## src/rtl/core_mem_arbiter.sv

```systemverilog
// rtl/core_mem_arbiter.sv - fetch/load-store arbiter for one shared memory bus port with watchdog.
// Optional round-robin grant on contention: define LETC_MEM_ARB_ROUND_ROBIN_EN.
module core_mem_arbiter #(
    parameter int TIMEOUT_CYCLES = 1024,
    parameter int TIMEOUT_W      = 11
) (
    input  logic        clk,
    input  logic        rst_n,
    input  logic        i_req_valid,
    output logic        i_req_ready,
    input  logic [31:0] i_req_addr,
    output logic        i_rsp_valid,
    output logic        i_rsp_error,
    output logic [31:0] i_rsp_rdata,
    input  logic        d_req_valid,
    output logic        d_req_ready,
    input  logic [31:0] d_req_addr,
    input  logic        d_req_we,
    input  logic [31:0] d_req_wdata,
    input  logic [3:0]  d_req_wmask,
    output logic        d_rsp_valid,
    output logic        d_rsp_error,
    output logic [31:0] d_rsp_rdata,
    output logic        bus_req_valid,
    input  logic        bus_req_ready,
    output logic [31:0] bus_addr,
    output logic        bus_we,
    output logic [31:0] bus_wdata,
    output logic [3:0]  bus_wmask,
    input  logic        bus_rsp_valid,
    input  logic [31:0] bus_rdata,
    output logic        timeout_pulse
);

    typedef enum logic [1:0] {
        IDLE     = 2'd0,
        ISSUE    = 2'd1,
        WAIT_RSP = 2'd2
    } state_e;

    localparam bit                   TO_EN   = (TIMEOUT_CYCLES > 0);
    localparam logic [TIMEOUT_W-1:0] TO_LAST = TIMEOUT_W'(TO_EN ? TIMEOUT_CYCLES - 1 : 0);
    localparam logic [TIMEOUT_W-1:0] CNT_MAX = '1;

    state_e                 state_ff, state_d;
    logic [31:0]            addr_q, addr_d;
    logic                   we_q, we_d;
    logic [31:0]            wdata_q, wdata_d;
    logic [3:0]             wmask_q, wmask_d;
    logic                   owner_q, owner_d;   // 1 = D port owns the transaction
    logic [TIMEOUT_W-1:0]   cnt_q, cnt_d;

    logic any_req;
    logic grant_d_port;
    logic expire;
    logic rsp_fire;
    logic rsp_err;

    assign any_req = rst_n && (i_req_valid || d_req_valid);

`ifdef LETC_MEM_ARB_ROUND_ROBIN_EN
    logic last_grant_q, last_grant_d;

    // On contention favour whichever port lost the previous grant.
    always_comb begin
        if (d_req_valid && i_req_valid) begin
            grant_d_port = ~last_grant_q;
        end else begin
            grant_d_port = d_req_valid;
        end
    end
`else
    assign grant_d_port = d_req_valid;
`endif

    always_comb begin
        state_d       = state_ff;
        addr_d        = addr_q;
        we_d          = we_q;
        wdata_d       = wdata_q;
        wmask_d       = wmask_q;
        owner_d       = owner_q;
        cnt_d         = cnt_q;
`ifdef LETC_MEM_ARB_ROUND_ROBIN_EN
        last_grant_d  = last_grant_q;
`endif
        i_req_ready   = 1'b0;
        d_req_ready   = 1'b0;
        bus_req_valid = 1'b0;
        bus_addr      = 32'h0;
        bus_we        = 1'b0;
        bus_wdata     = 32'h0;
        bus_wmask     = 4'h0;
        timeout_pulse = 1'b0;
        rsp_fire      = 1'b0;
        rsp_err       = 1'b0;
        expire        = TO_EN && (cnt_q == TO_LAST);

        case (state_ff)
            IDLE: begin
                if (any_req) begin
                    d_req_ready = grant_d_port;
                    i_req_ready = ~grant_d_port;
                    owner_d     = grant_d_port;
                    cnt_d       = '0;
                    state_d     = ISSUE;
`ifdef LETC_MEM_ARB_ROUND_ROBIN_EN
                    last_grant_d = grant_d_port;
`endif
                    if (grant_d_port) begin
                        addr_d  = d_req_addr;
                        we_d    = d_req_we;
                        wdata_d = d_req_wdata;
                        wmask_d = d_req_wmask;
                    end else begin
                        addr_d  = i_req_addr;
                        we_d    = 1'b0;
                        wdata_d = 32'h0;
                        wmask_d = 4'hF;
                    end
                end
            end
            ISSUE: begin
                bus_req_valid = 1'b1;
                bus_addr      = addr_q;
                bus_we        = we_q;
                bus_wdata     = wdata_q;
                bus_wmask     = wmask_q;
                cnt_d         = (cnt_q == CNT_MAX) ? cnt_q : cnt_q + TIMEOUT_W'(1);
                // Responses cannot legally arrive before acceptance, so only expiry matters here.
                if (expire) begin
                    timeout_pulse = 1'b1;
                    rsp_fire      = 1'b1;
                    rsp_err       = 1'b1;
                    state_d       = IDLE;
                end else if (bus_req_ready) begin
                    state_d = WAIT_RSP;
                end
            end
            WAIT_RSP: begin
                cnt_d = (cnt_q == CNT_MAX) ? cnt_q : cnt_q + TIMEOUT_W'(1);
                if (bus_rsp_valid) begin
                    rsp_fire = 1'b1;
                    state_d  = IDLE;
                end else if (expire) begin
                    timeout_pulse = 1'b1;
                    rsp_fire      = 1'b1;
                    rsp_err       = 1'b1;
                    state_d       = IDLE;
                end
            end
            default: begin
                state_d = IDLE;
            end
        endcase

        i_rsp_valid = rsp_fire && !owner_q;
        i_rsp_error = rsp_fire && rsp_err && !owner_q;
        i_rsp_rdata = (rsp_fire && !rsp_err && !owner_q) ? bus_rdata : 32'h0;
        d_rsp_valid = rsp_fire && owner_q;
        d_rsp_error = rsp_fire && rsp_err && owner_q;
        d_rsp_rdata = (rsp_fire && !rsp_err && owner_q) ? bus_rdata : 32'h0;
    end

    always_ff @(posedge clk or negedge rst_n) begin
        if (!rst_n) begin
            state_ff <= IDLE;
            addr_q   <= 32'h0;
            we_q     <= 1'b0;
            wdata_q  <= 32'h0;
            wmask_q  <= 4'h0;
            owner_q  <= 1'b0;
            cnt_q    <= '0;
        end else begin
            state_ff <= state_d;
            addr_q   <= addr_d;
            we_q     <= we_d;
            wdata_q  <= wdata_d;
            wmask_q  <= wmask_d;
            owner_q  <= owner_d;
            cnt_q    <= cnt_d;
        end
    end

`ifdef LETC_MEM_ARB_ROUND_ROBIN_EN
    always_ff @(posedge clk or negedge rst_n) begin
        if (!rst_n) begin
            last_grant_q <= 1'b0;
        end else begin
            last_grant_q <= last_grant_d;
        end
    end
`endif

endmodule
```

## config.mk

```make
export PLATFORM = ihp-sg13g2
export DESIGN_NAME = core_mem_arbiter
export DESIGN_NICKNAME = d
export VERILOG_FILES = /design/src/rtl/core_mem_arbiter.sv
export SDC_FILE = /design/constraint.sdc
export NUM_CORES = 1
export LEC_CHECK = 0
export ABC_AREA = 1
export BUFFER_PORTS_ARGS = -buffer_cell sg13g2_buf_2
export CAP_MARGIN = 20
export CELL_PAD_IN_SITES_DETAIL_PLACEMENT = 1
export CELL_PAD_IN_SITES_GLOBAL_PLACEMENT = 2
export CORE_MARGIN = 25
export CORE_UTILIZATION = 26
export DETAILED_ROUTE_END_ITERATION = 10
export PLACE_DENSITY = 0.92
export SKIP_LAST_GASP = 1
export SLEW_MARGIN = 20
export SYNTH_ARGS = -nofsm -noshare
export SYNTH_HDL_FRONTEND = slang
export SYNTH_SLANG_ARGS = --single-unit
export TNS_END_PERCENT = 1
```

## constraint.sdc

```tcl
create_clock -name clk -period 1.6 [get_ports clk]
set_input_delay 0.08 -clock clk [delete_from_list [all_inputs] [get_ports clk]]
set_output_delay 0.08 -clock clk [all_outputs]
set_load 0.01 [all_outputs]
```

**Yosys cells after proc, flatten, opt, wreduce, memory -nomap -nowiden**

Cells that the tools add are included.

- Register bits: 83
- Input port bits: 139
- Output and inout port bits: 141
- Word-level logic and storage cells: 64

- $add $sub $neg: 1
- Eq/ne operators: 8
- Mux-type cells: 29
- Bitwise logic cells: 1
- Reductions and logical operators: 18

Operators with widths:

| cell | count |
|---|---|
| 32-bit two-way mux | 6 |
| 11-bit two-way mux | 2 |
| 11-bit one-hot mux with 2 select lines | 1 |
| 11-bit by 1-bit adder with 11-bit output, second input constant | 1 |
| 11-bit by 10-bit == test with 1-bit output, second input constant | 1 |
| 11-bit == test, second input constant | 1 |
| 1-bit two-way mux | 10 |
| 2-bit two-way mux | 5 |
| 1-bit logical AND | 9 |
| 4-bit two-way mux | 2 |
| 3-bit inequality test, second input constant | 2 |
| 2-bit one-hot mux with 3 select lines | 1 |
| 3-bit AND reduction | 2 |
| 2-bit inequality test, second input constant | 2 |
| 1-bit one-hot mux with 2 select lines | 2 |
| 2-bit by 1-bit == test with 1-bit output, second input constant | 1 |
| 2-bit == test, second input constant | 1 |
| 1-bit logical NOT | 2 |
| 2-bit logical NOT | 1 |
| 2-bit AND reduction | 1 |
| 2-bit nonzero test | 1 |
| 2-bit OR reduction | 1 |
| 1-bit logical OR | 1 |
| 1-bit inverter | 1 |

**Logic depth before layout (Yosys ltp)**

Gate-level depths: netlist of run 1.

- Depth after elaboration: 8
- Mapped depth: 12
- Mapped depth without buffers: 11

**Worst setup path before layout of run 1**

No wires, ideal clock.

- Path kind: register to output
- Start: register cnt_q[0]
- End: output port d_rsp_error
- Data arrival time: 1160 ps
- Required time: 1520 ps
- Slack: 360 ps
- Stages on the path, launching flop included: 9
- Buffers on the path: 0
- Path through: dfrbpq_1 nand2_2 nor3_2 nand4_1 nor3_2 nand3_1 nor2_2 inv_2 nor2_2

- Longest elaborated chain between the ends: 6
- Elaborated cells on any way between the ends: 8
- Those cells by class: eq/ne: 1; mux: 5; reduce/logical: 2

RTL lines:

| element | line | source |
|---|---|---|
| start: declaration | 51 | `logic [TIMEOUT_W-1:0] cnt_q, cnt_d;` |
| start signal: assignment | 181 | `cnt_q <= cnt_d;` |
| 11-bit by 10-bit == test with 1-bit output (*) | 97 | `expire = TO_EN && (cnt_q == TO_LAST);` |
| 1-bit two-way mux (*) | -- |  |
| 1-bit two-way mux | -- |  |
| 1-bit one-hot mux with 2 select lines (*) | -- |  |
| named net timeout_pulse | 32 | `output logic timeout_pulse` |
| 1-bit logical AND (*) (2 in a row) | 161 | `d_rsp_error = rsp_fire && rsp_err && owner_q;` |
| end: declaration | 22 | `output logic d_rsp_error,` |

Mark *: on every way through the listed nets, which the timed path passes. The rest lies on a longest branch.

**Final worst setup path of run 1**

- Start: register cnt_q[1]
- End: output port i_rsp_valid

- Longest elaborated chain between the ends: 5

RTL lines:

| element | line | source |
|---|---|---|
| 11-bit by 10-bit == test with 1-bit output (*) | 97 |  |
| 1-bit two-way mux (*) | 131, 145 |  |
| 1-bit two-way mux | 142 | `if (bus_rsp_valid) begin` |
| 1-bit one-hot mux with 2 select lines (*) | 99 | `case (state_ff)` |
| 1-bit logical AND (*) | 157 | `i_rsp_valid = rsp_fire && !owner_q;` |
| end: declaration | 12 | `output logic i_rsp_valid,` |

Every way passes the cells marked *; elsewhere a longest branch is shown, timed or not.

==> results of run 1 <==
cell families after synthesis:
group / count (synthesis) / synth area share (%)
compound gates: 62 / 7.153
xor+xnor: 1 / 0.1773
buf+inv: 132 / 9.728
flops: 83 / 49.66
simple gates: 351 / 33.28
critical path: stages (launching register included):
cell and delay (ns):
dfrbpq_2 0.19, nand2_2 0.06, nor3_2 0.11, nand4_1 0.17
nor3_2 0.12, nand3_1 0.10, buf_4 0.11, inv_4 0.02
o21ai_1 0.10, nor2_1 0.10, buf_2 0.11
metrics by stage:
step           cell area (um^2)  cells
6_report                  13560   1085
5_1_grt                   13560   1085
4_1_cts                   13510   1080
3_5_place_dp              10970    942
3_3_place_gp              10970    942
2_1_floorplan              8188    629
flip-flops by register name, indices dropped and copies added, names as in the netlist:
signal	flops
we_q	1
cnt_q	11
wmask_q	4
state_ff	2
owner_q	1
addr_q	32
wdata_q	32
how the worst max path moves through the flow:
| stage | start | endpoint | slack [ns] | cells after the start |
|---|---|---|---|---|
| after floorplan | cnt_q[0]$_DFFE_PN0P_ | d_rsp_error | 0.36 | 8 |
| after global placement | cnt_q[0]$_DFFE_PN0P_ | i_rsp_valid | 0.14 | 9 |
| after detailed placement | cnt_q[0]$_DFFE_PN0P_ | d_rsp_valid | 0.08 | 9 |
| after CTS | cnt_q[2]$_DFFE_PN0P_ | d_rsp_valid | 0.008 | 10 |
| after global routing | state_ff[0]$_DFFE_PN0P_ | addr_q[23]$_DFFE_PN0P_ | -0.09 | 9 |
| final | cnt_q[1]$_DFFE_PN0P_ | i_rsp_valid | 0.05 | 10 |
metal layers:
layer	global-route usage (%)	up-vias	wire length, um
Metal5	0	-	0
Metal4	0.5777	0	1132
Metal3	11.94	137	13450
Metal2	23.12	2753	19130
Metal1	-	2869	-
area by class of cell:
type                       count  area, um^2  area share (%)
clock inverter                13       70.76          0.5219
clock buffer                  17       749.3           5.527
multi-input combinational    414        3333           24.58
timing repair buffer         458        4777           35.23
sequential                    83        4072           30.03
inverter                     100       557.0           4.108
timing repair:
item                                    in CTS  in global routing
endpoints found under the setup margin       5                 88
hold buffers                               102                  0
pin swaps                                    5                  8
endpoints found under the hold margin       71                  0
gates resized for setup                      2                  4
setup buffers                                6                  5
cells in the final DEF (no fill, tap or decap), types with 3 or more instances in the layout:
cell type | synthesis | final
nor3_1 | 4 | 4
dfrbpq_1 | 83 | 80
a22oi_1 | 10 | 10
nand2_1 | 154 | 152
o21ai_1 | 42 | 42
dlygate4sd3_1 | 0 | 102
dfrbpq_2 | 0 | 3
inv_2 | 5 | 4
nor2_1 | 117 | 117
nand2_2 | 4 | 6
buf_1 | 29 | 71
nand3_1 | 28 | 28
nor2b_1 | 35 | 35
buf_16 | 0 | 16
a21oi_1 | 9 | 9
buf_2 | 2 | 283
inv_1 | 95 | 108
nor2_2 | 3 | 3
power groups by stage:
stage,clock [W],combinational (W),sequential [W]
after global placement,0,0.00239,0.00417
after CTS,0.00224,0.00264,0.00417
after global routing,0.00232,0.00302,0.00424
after detailed placement,0,0.00242,0.00420
final,0.00221,0.00272,0.00419
after floorplan,0,0.00134,0.00413
==> impl_metrics.json, run 1 <==
{
  "outcome": "finished, violations left",
  "violations": "fanout limit",
  "grt-ovfl-total": 0,
  "ant_nets": 0,
  "synth_cell_types": 22,
  "io_pins": 280,
  "synthCells": 629,
  "p_sw_w": 0.002444,
  "drc": 0,
  "cts_tree": "built",
  "cellLeakagePower_nw": 1063,
  "crit_fanout": 4,
  "worst_setup_path_start_kind": "flip-flop",
  "clock_tree.root_cell": "buf_8",
  "fin_util_pct": 44.15,
  "die_h_um": 227.5,
  "drt-total-wl_um": 33710,
  "gp_congestion": 0.6095,
  "synth_seq_cells": 83,
  "dp_slack_ns": 0.08402,
  "p_per_area_mw_per_mm2": 673.0,
  "cp_data_arrival_time_ns": 1.47,
  "diodes": 0,
  "maxSlewHeadroom_pct": 90.18,
  "whs_ns": 0.02349,
  "start_util_pct": 26.66,
  "synth_ff_type": "dfrbpq_1",
  "drv_cap": 0,
  "end_kind": "output port",
  "drv_fanout": 1,
  "dp_hpwl_um": 24070,
  "cts.htree.levels": 4,
  "grt_use_total_pct": 8.582,
  "swShare_pct": 26.79,
  "post-route-min-period_ns": 1.546,
  "dieArea_mm2": 0.05174,
  "synth_area_mm2": 0.008188,
  "grt_max_degree": 17,
  "grt_pass1_vias": 6098,
  "fin_skew_ns": 0.002013,
  "yosys.cell_count.top_type": "nand2_1",
  "timing.reg2reg.setup_slack_ns": 0.08,
  "critical_path_class": "reg2out",
  "p_seq_share_pct": 45.9,
  "yosys_warnings": 1,
  "synth_area_leader_cell": "dfrbpq_1",
  "syn_area_per_cell_um2": 13.02,
  "timing.rr.start": "state_ff[0]$_DFFE_PN0P_",
  "n_tap_cell": 0,
  "layout-drive-gt1-share_pct": 29.68,
  "vias": 5759,
  "p_comb_share_pct": 29.8,
  "rows": 46,
  "drtIter0Drc": 306,
  "synthTopCellsByArea": "dfrbpq_1, nand2_1, nor2_1",
  "ir_drop_uv": 10110,
  "p_int_w": 0.006679,
  "final_nets": 1213,
  "cp.required_ns": 1.52,
  "cts.sinks": 83,
  "grt_pass1_wl_um": 48690,
  "route.detailed.wl_per_inst_um": 31.07,
  "hold_path_class": "in2async",
  "core_mm2": 0.03071,
  "p_clk_share_pct": 24.3,
  "tightest_slew_ns": 0.2463,
  "fillers": 2267,
  "ys_top_cells_by_count": "nand2_1, nor2_1, inv_1",
  "cts_inserted_buffers": 17,
  "firstDrtPassIters": 4,
  "finalCritPeriodShare_pct": 96.62,
  "total_power_w": 0.009125,
  "synth_fp_nets": 768,
  "slew_violations": 0,
  "viasPerCell": 5.308,
  "timing.setup.tns_ns": 0,
  "fin_ws_ns": 0.05408,
  "clk_latency_ns": 0.29,
  "r2r_end": "addr_q[23]$_DFFE_PN0P_",
  "clockBufferDepth": 2,
  "die_w_um": 227.5,
  "clock.fmax_mhz": 646.9,
  "setup_viol": 0,
  "area_delta_synth_final_pct": 65.59,
  "antenna_found_initial": 0,
  "rsz0062_at_grt": "yes",
  "portBuffers": 279,
  "reg2reg_depth": 8,
  "clkSlewWorstSetupHoldPaths_ns": 0.03,
  "yosysTopAreaCellShare_pct": 49.66,
  "ys_seq_area_share_pct": 49.66,
  "finalHoldViolCount": 0
}
Power figures use the tool's default switching activity.
==> run 2: changes to the inputs <==
Settings changed: PLACE_DENSITY 0.92 to not set, PLACE_DENSITY_LB_ADDON set to 0.25.
==> run 2 against run 1 <==
  * The flow still finishes with violations (fanout limit)
  * Final cell count increased by 0.83%
  * Die area unchanged
  * Register-to-register slack improved by 0.05 ns
  * Critical endpoint unchanged
  * Largest power group unchanged
  * Via count decreased by 6.5%
  * Cell area increased by 0.59%
  * Largest cell class unchanged
  * Critical path type unchanged
  * Core utilization increased by 0.26 points
==> impl_metrics.json, run 2 (same netlist as run 1, synthesis figures left out) <==
{
  "final_cell_mix": "buf_2, nand2_1, nor2_1",
  "drtIter0Drc": 205,
  "clock.fmax_mhz": 657.7,
  "reg2reg_depth": 11,
  "dp_hpwl_um": 25320,
  "diodes": 0,
  "clockBufferDepth": 2,
  "final_nets": 1222,
  "clkSlewWorstSetupHoldPaths_ns": 0.03,
  "ant_nets": 0,
  "hold_path_class": "in2reg",
  "slew_violations": 0,
  "route.detailed.wl_per_inst_um": 28.85,
  "ir_drop_uv": 15620,
  "core_mm2": 0.03071,
  "critical_path_class": "reg2out",
  "portBuffers": 279,
  "finalHoldViolCount": 0,
  "firstDrtPassIters": 6,
  "vias": 5383,
  "die_w_um": 227.5,
  "dpl_cell_area_mm2": 0.01102,
  "total_power_w": 0.009079,
  "grt_max_degree": 17,
  "maxSlewHeadroom_pct": 90.39,
  "n_tap_cell": 0,
  "layout-drive-gt1-share_pct": 29.98,
  "cp.required_ns": 1.52,
  "worst_setup_path_start_kind": "flip-flop",
  "finalCritPeriodShare_pct": 95.03,
  "drv_fanout": 1,
  "start_util_pct": 26.66,
  "final_area_mm2": 0.01364,
  "viasPerCell": 4.920,
  "largestRegisters": "addr_q x32, wdata_q x32, cnt_q x11",
  "grt_pass1_vias": 5912,
  "clk_latency_ns": 0.30,
  "die_h_um": 227.5,
  "post-route-min-period_ns": 1.521,
  "rows": 46,
  "crit_fanout": 5,
  "antenna_found_initial": 0,
  "grt_use_total_pct": 8.038,
  "tightest_slew_ns": 0.2411,
  "drv_cap": 0,
  "fin_skew_ns": 0.008200,
  "drt-total-wl_um": 31570,
  "timing.setup.tns_ns": 0,
  "drc": 0,
  "cts.sinks": 83,
  "cts_inserted_buffers": 17,
  "hold_depth": 3,
  "cp_data_arrival_time_ns": 1.44,
  "clock_tree.root_cell": "buf_8",
  "rsz0062_at_grt": "yes",
  "gp_congestion": 0.6445,
  "violations": "fanout limit",
  "cellLeakagePower_nw": 1065,
  "layout_commonest_cell": "buf_2",
  "grt-ovfl-total": 0,
  "cts.htree.levels": 4,
  "p_per_area_mw_per_mm2": 665.7,
  "area_delta_synth_final_pct": 66.56,
  "end_kind": "output port",
  "cts_tree": "built",
  "setup_viol": 0,
  "io_pins": 280,
  "grt_pass1_wl_um": 45770,
  "dieArea_mm2": 0.05174,
  "outcome": "finished, violations left"
}
## run 2: final cells by class
class                      instances  area (um^2)
clock buffer                      17        749.3
clock inverter                    13        70.76
fill                            2263        17080
inverter                         100        557.0
multi-input combinational        414         3340
sequential                        83         4072
timing repair buffer             467         4850
## run 2: timing repair
| item | in CTS | in global routing |
|---|---|---|
| pin swaps | 4 | 7 |
| cloned | 0 | 0 |
| hold buffers | 102 | 0 |
| resized for setup | 2 | 9 |
| setup buffers | 5 | 7 |
| endpoints found under the setup margin | 5 | 95 |
| hold endpoints to repair | 73 | 0 |
## run 2: path summary, 6_finish.rpt
path                                               from                 endpoint  slack, ns
worst max-delay path               cnt_q[0]$_DFFE_PN0P_              i_rsp_valid       0.08
worst min-delay path                     d_req_addr[30]   addr_q[30]$_DFFE_PN0P_      0.005
worst max register to register  state_ff[0]$_DFFE_PN0P_   addr_q[12]$_DFFE_PN0P_       0.13
worst min register to register     cnt_q[2]$_DFFE_PN0P_     cnt_q[2]$_DFFE_PN0P_       0.30
max in group asynchronous                         rst_n  wdata_q[29]$_DFFE_PN0P_       0.65
min in group asynchronous                         rst_n   addr_q[14]$_DFFE_PN0P_       0.19
## run 2: worst max-delay path, cell delays in order, from the launching register on
cell and delay [ns]:
dfrbpq_2 0.20, nand2_2 0.06, nor3_2 0.08, nand4_1 0.16, nor3_2 0.12, nand3_1 0.09, buf_4 0.11, inv_4 0.03
o21ai_1 0.09, nor2_1 0.09, buf_2 0.10
## run 2: power breakdown
group	switching (W)	internal (W)
Sequential	0.000198	0.00396
Combinational	0.00141	0.00129
Clock	0.000698	0.00152
Total	0.00231	0.00677
## run 2: metal layers
metal   wire [um]  vias to the layer above  track usage [%]
Metal2      17030                     2453            19.92
Metal3      14210                       48            12.90
Metal1          -                     2882                -
Metal5          0                        -                0
Metal4        317                        0          0.07647
## run 2: metrics by stage
step / cells / utilization (%) / worst slack [ns] / hold slack [ns]
5_1_grt: 1094 / 44.41 / -0.04839 / 0.01970
6_report: 1094 / 44.41 / 0.07949 / 0.005122
3_5_place_dp: 950 / 35.89 / 0.1140 / 0.2452
4_1_cts: 1087 / 44.13 / 0.01761 / 0.001684
2_1_floorplan: 629 / - / 0.3598 / 0.1609
3_3_place_gp: 950 / 35.89 / 0.1519 / 0.2485
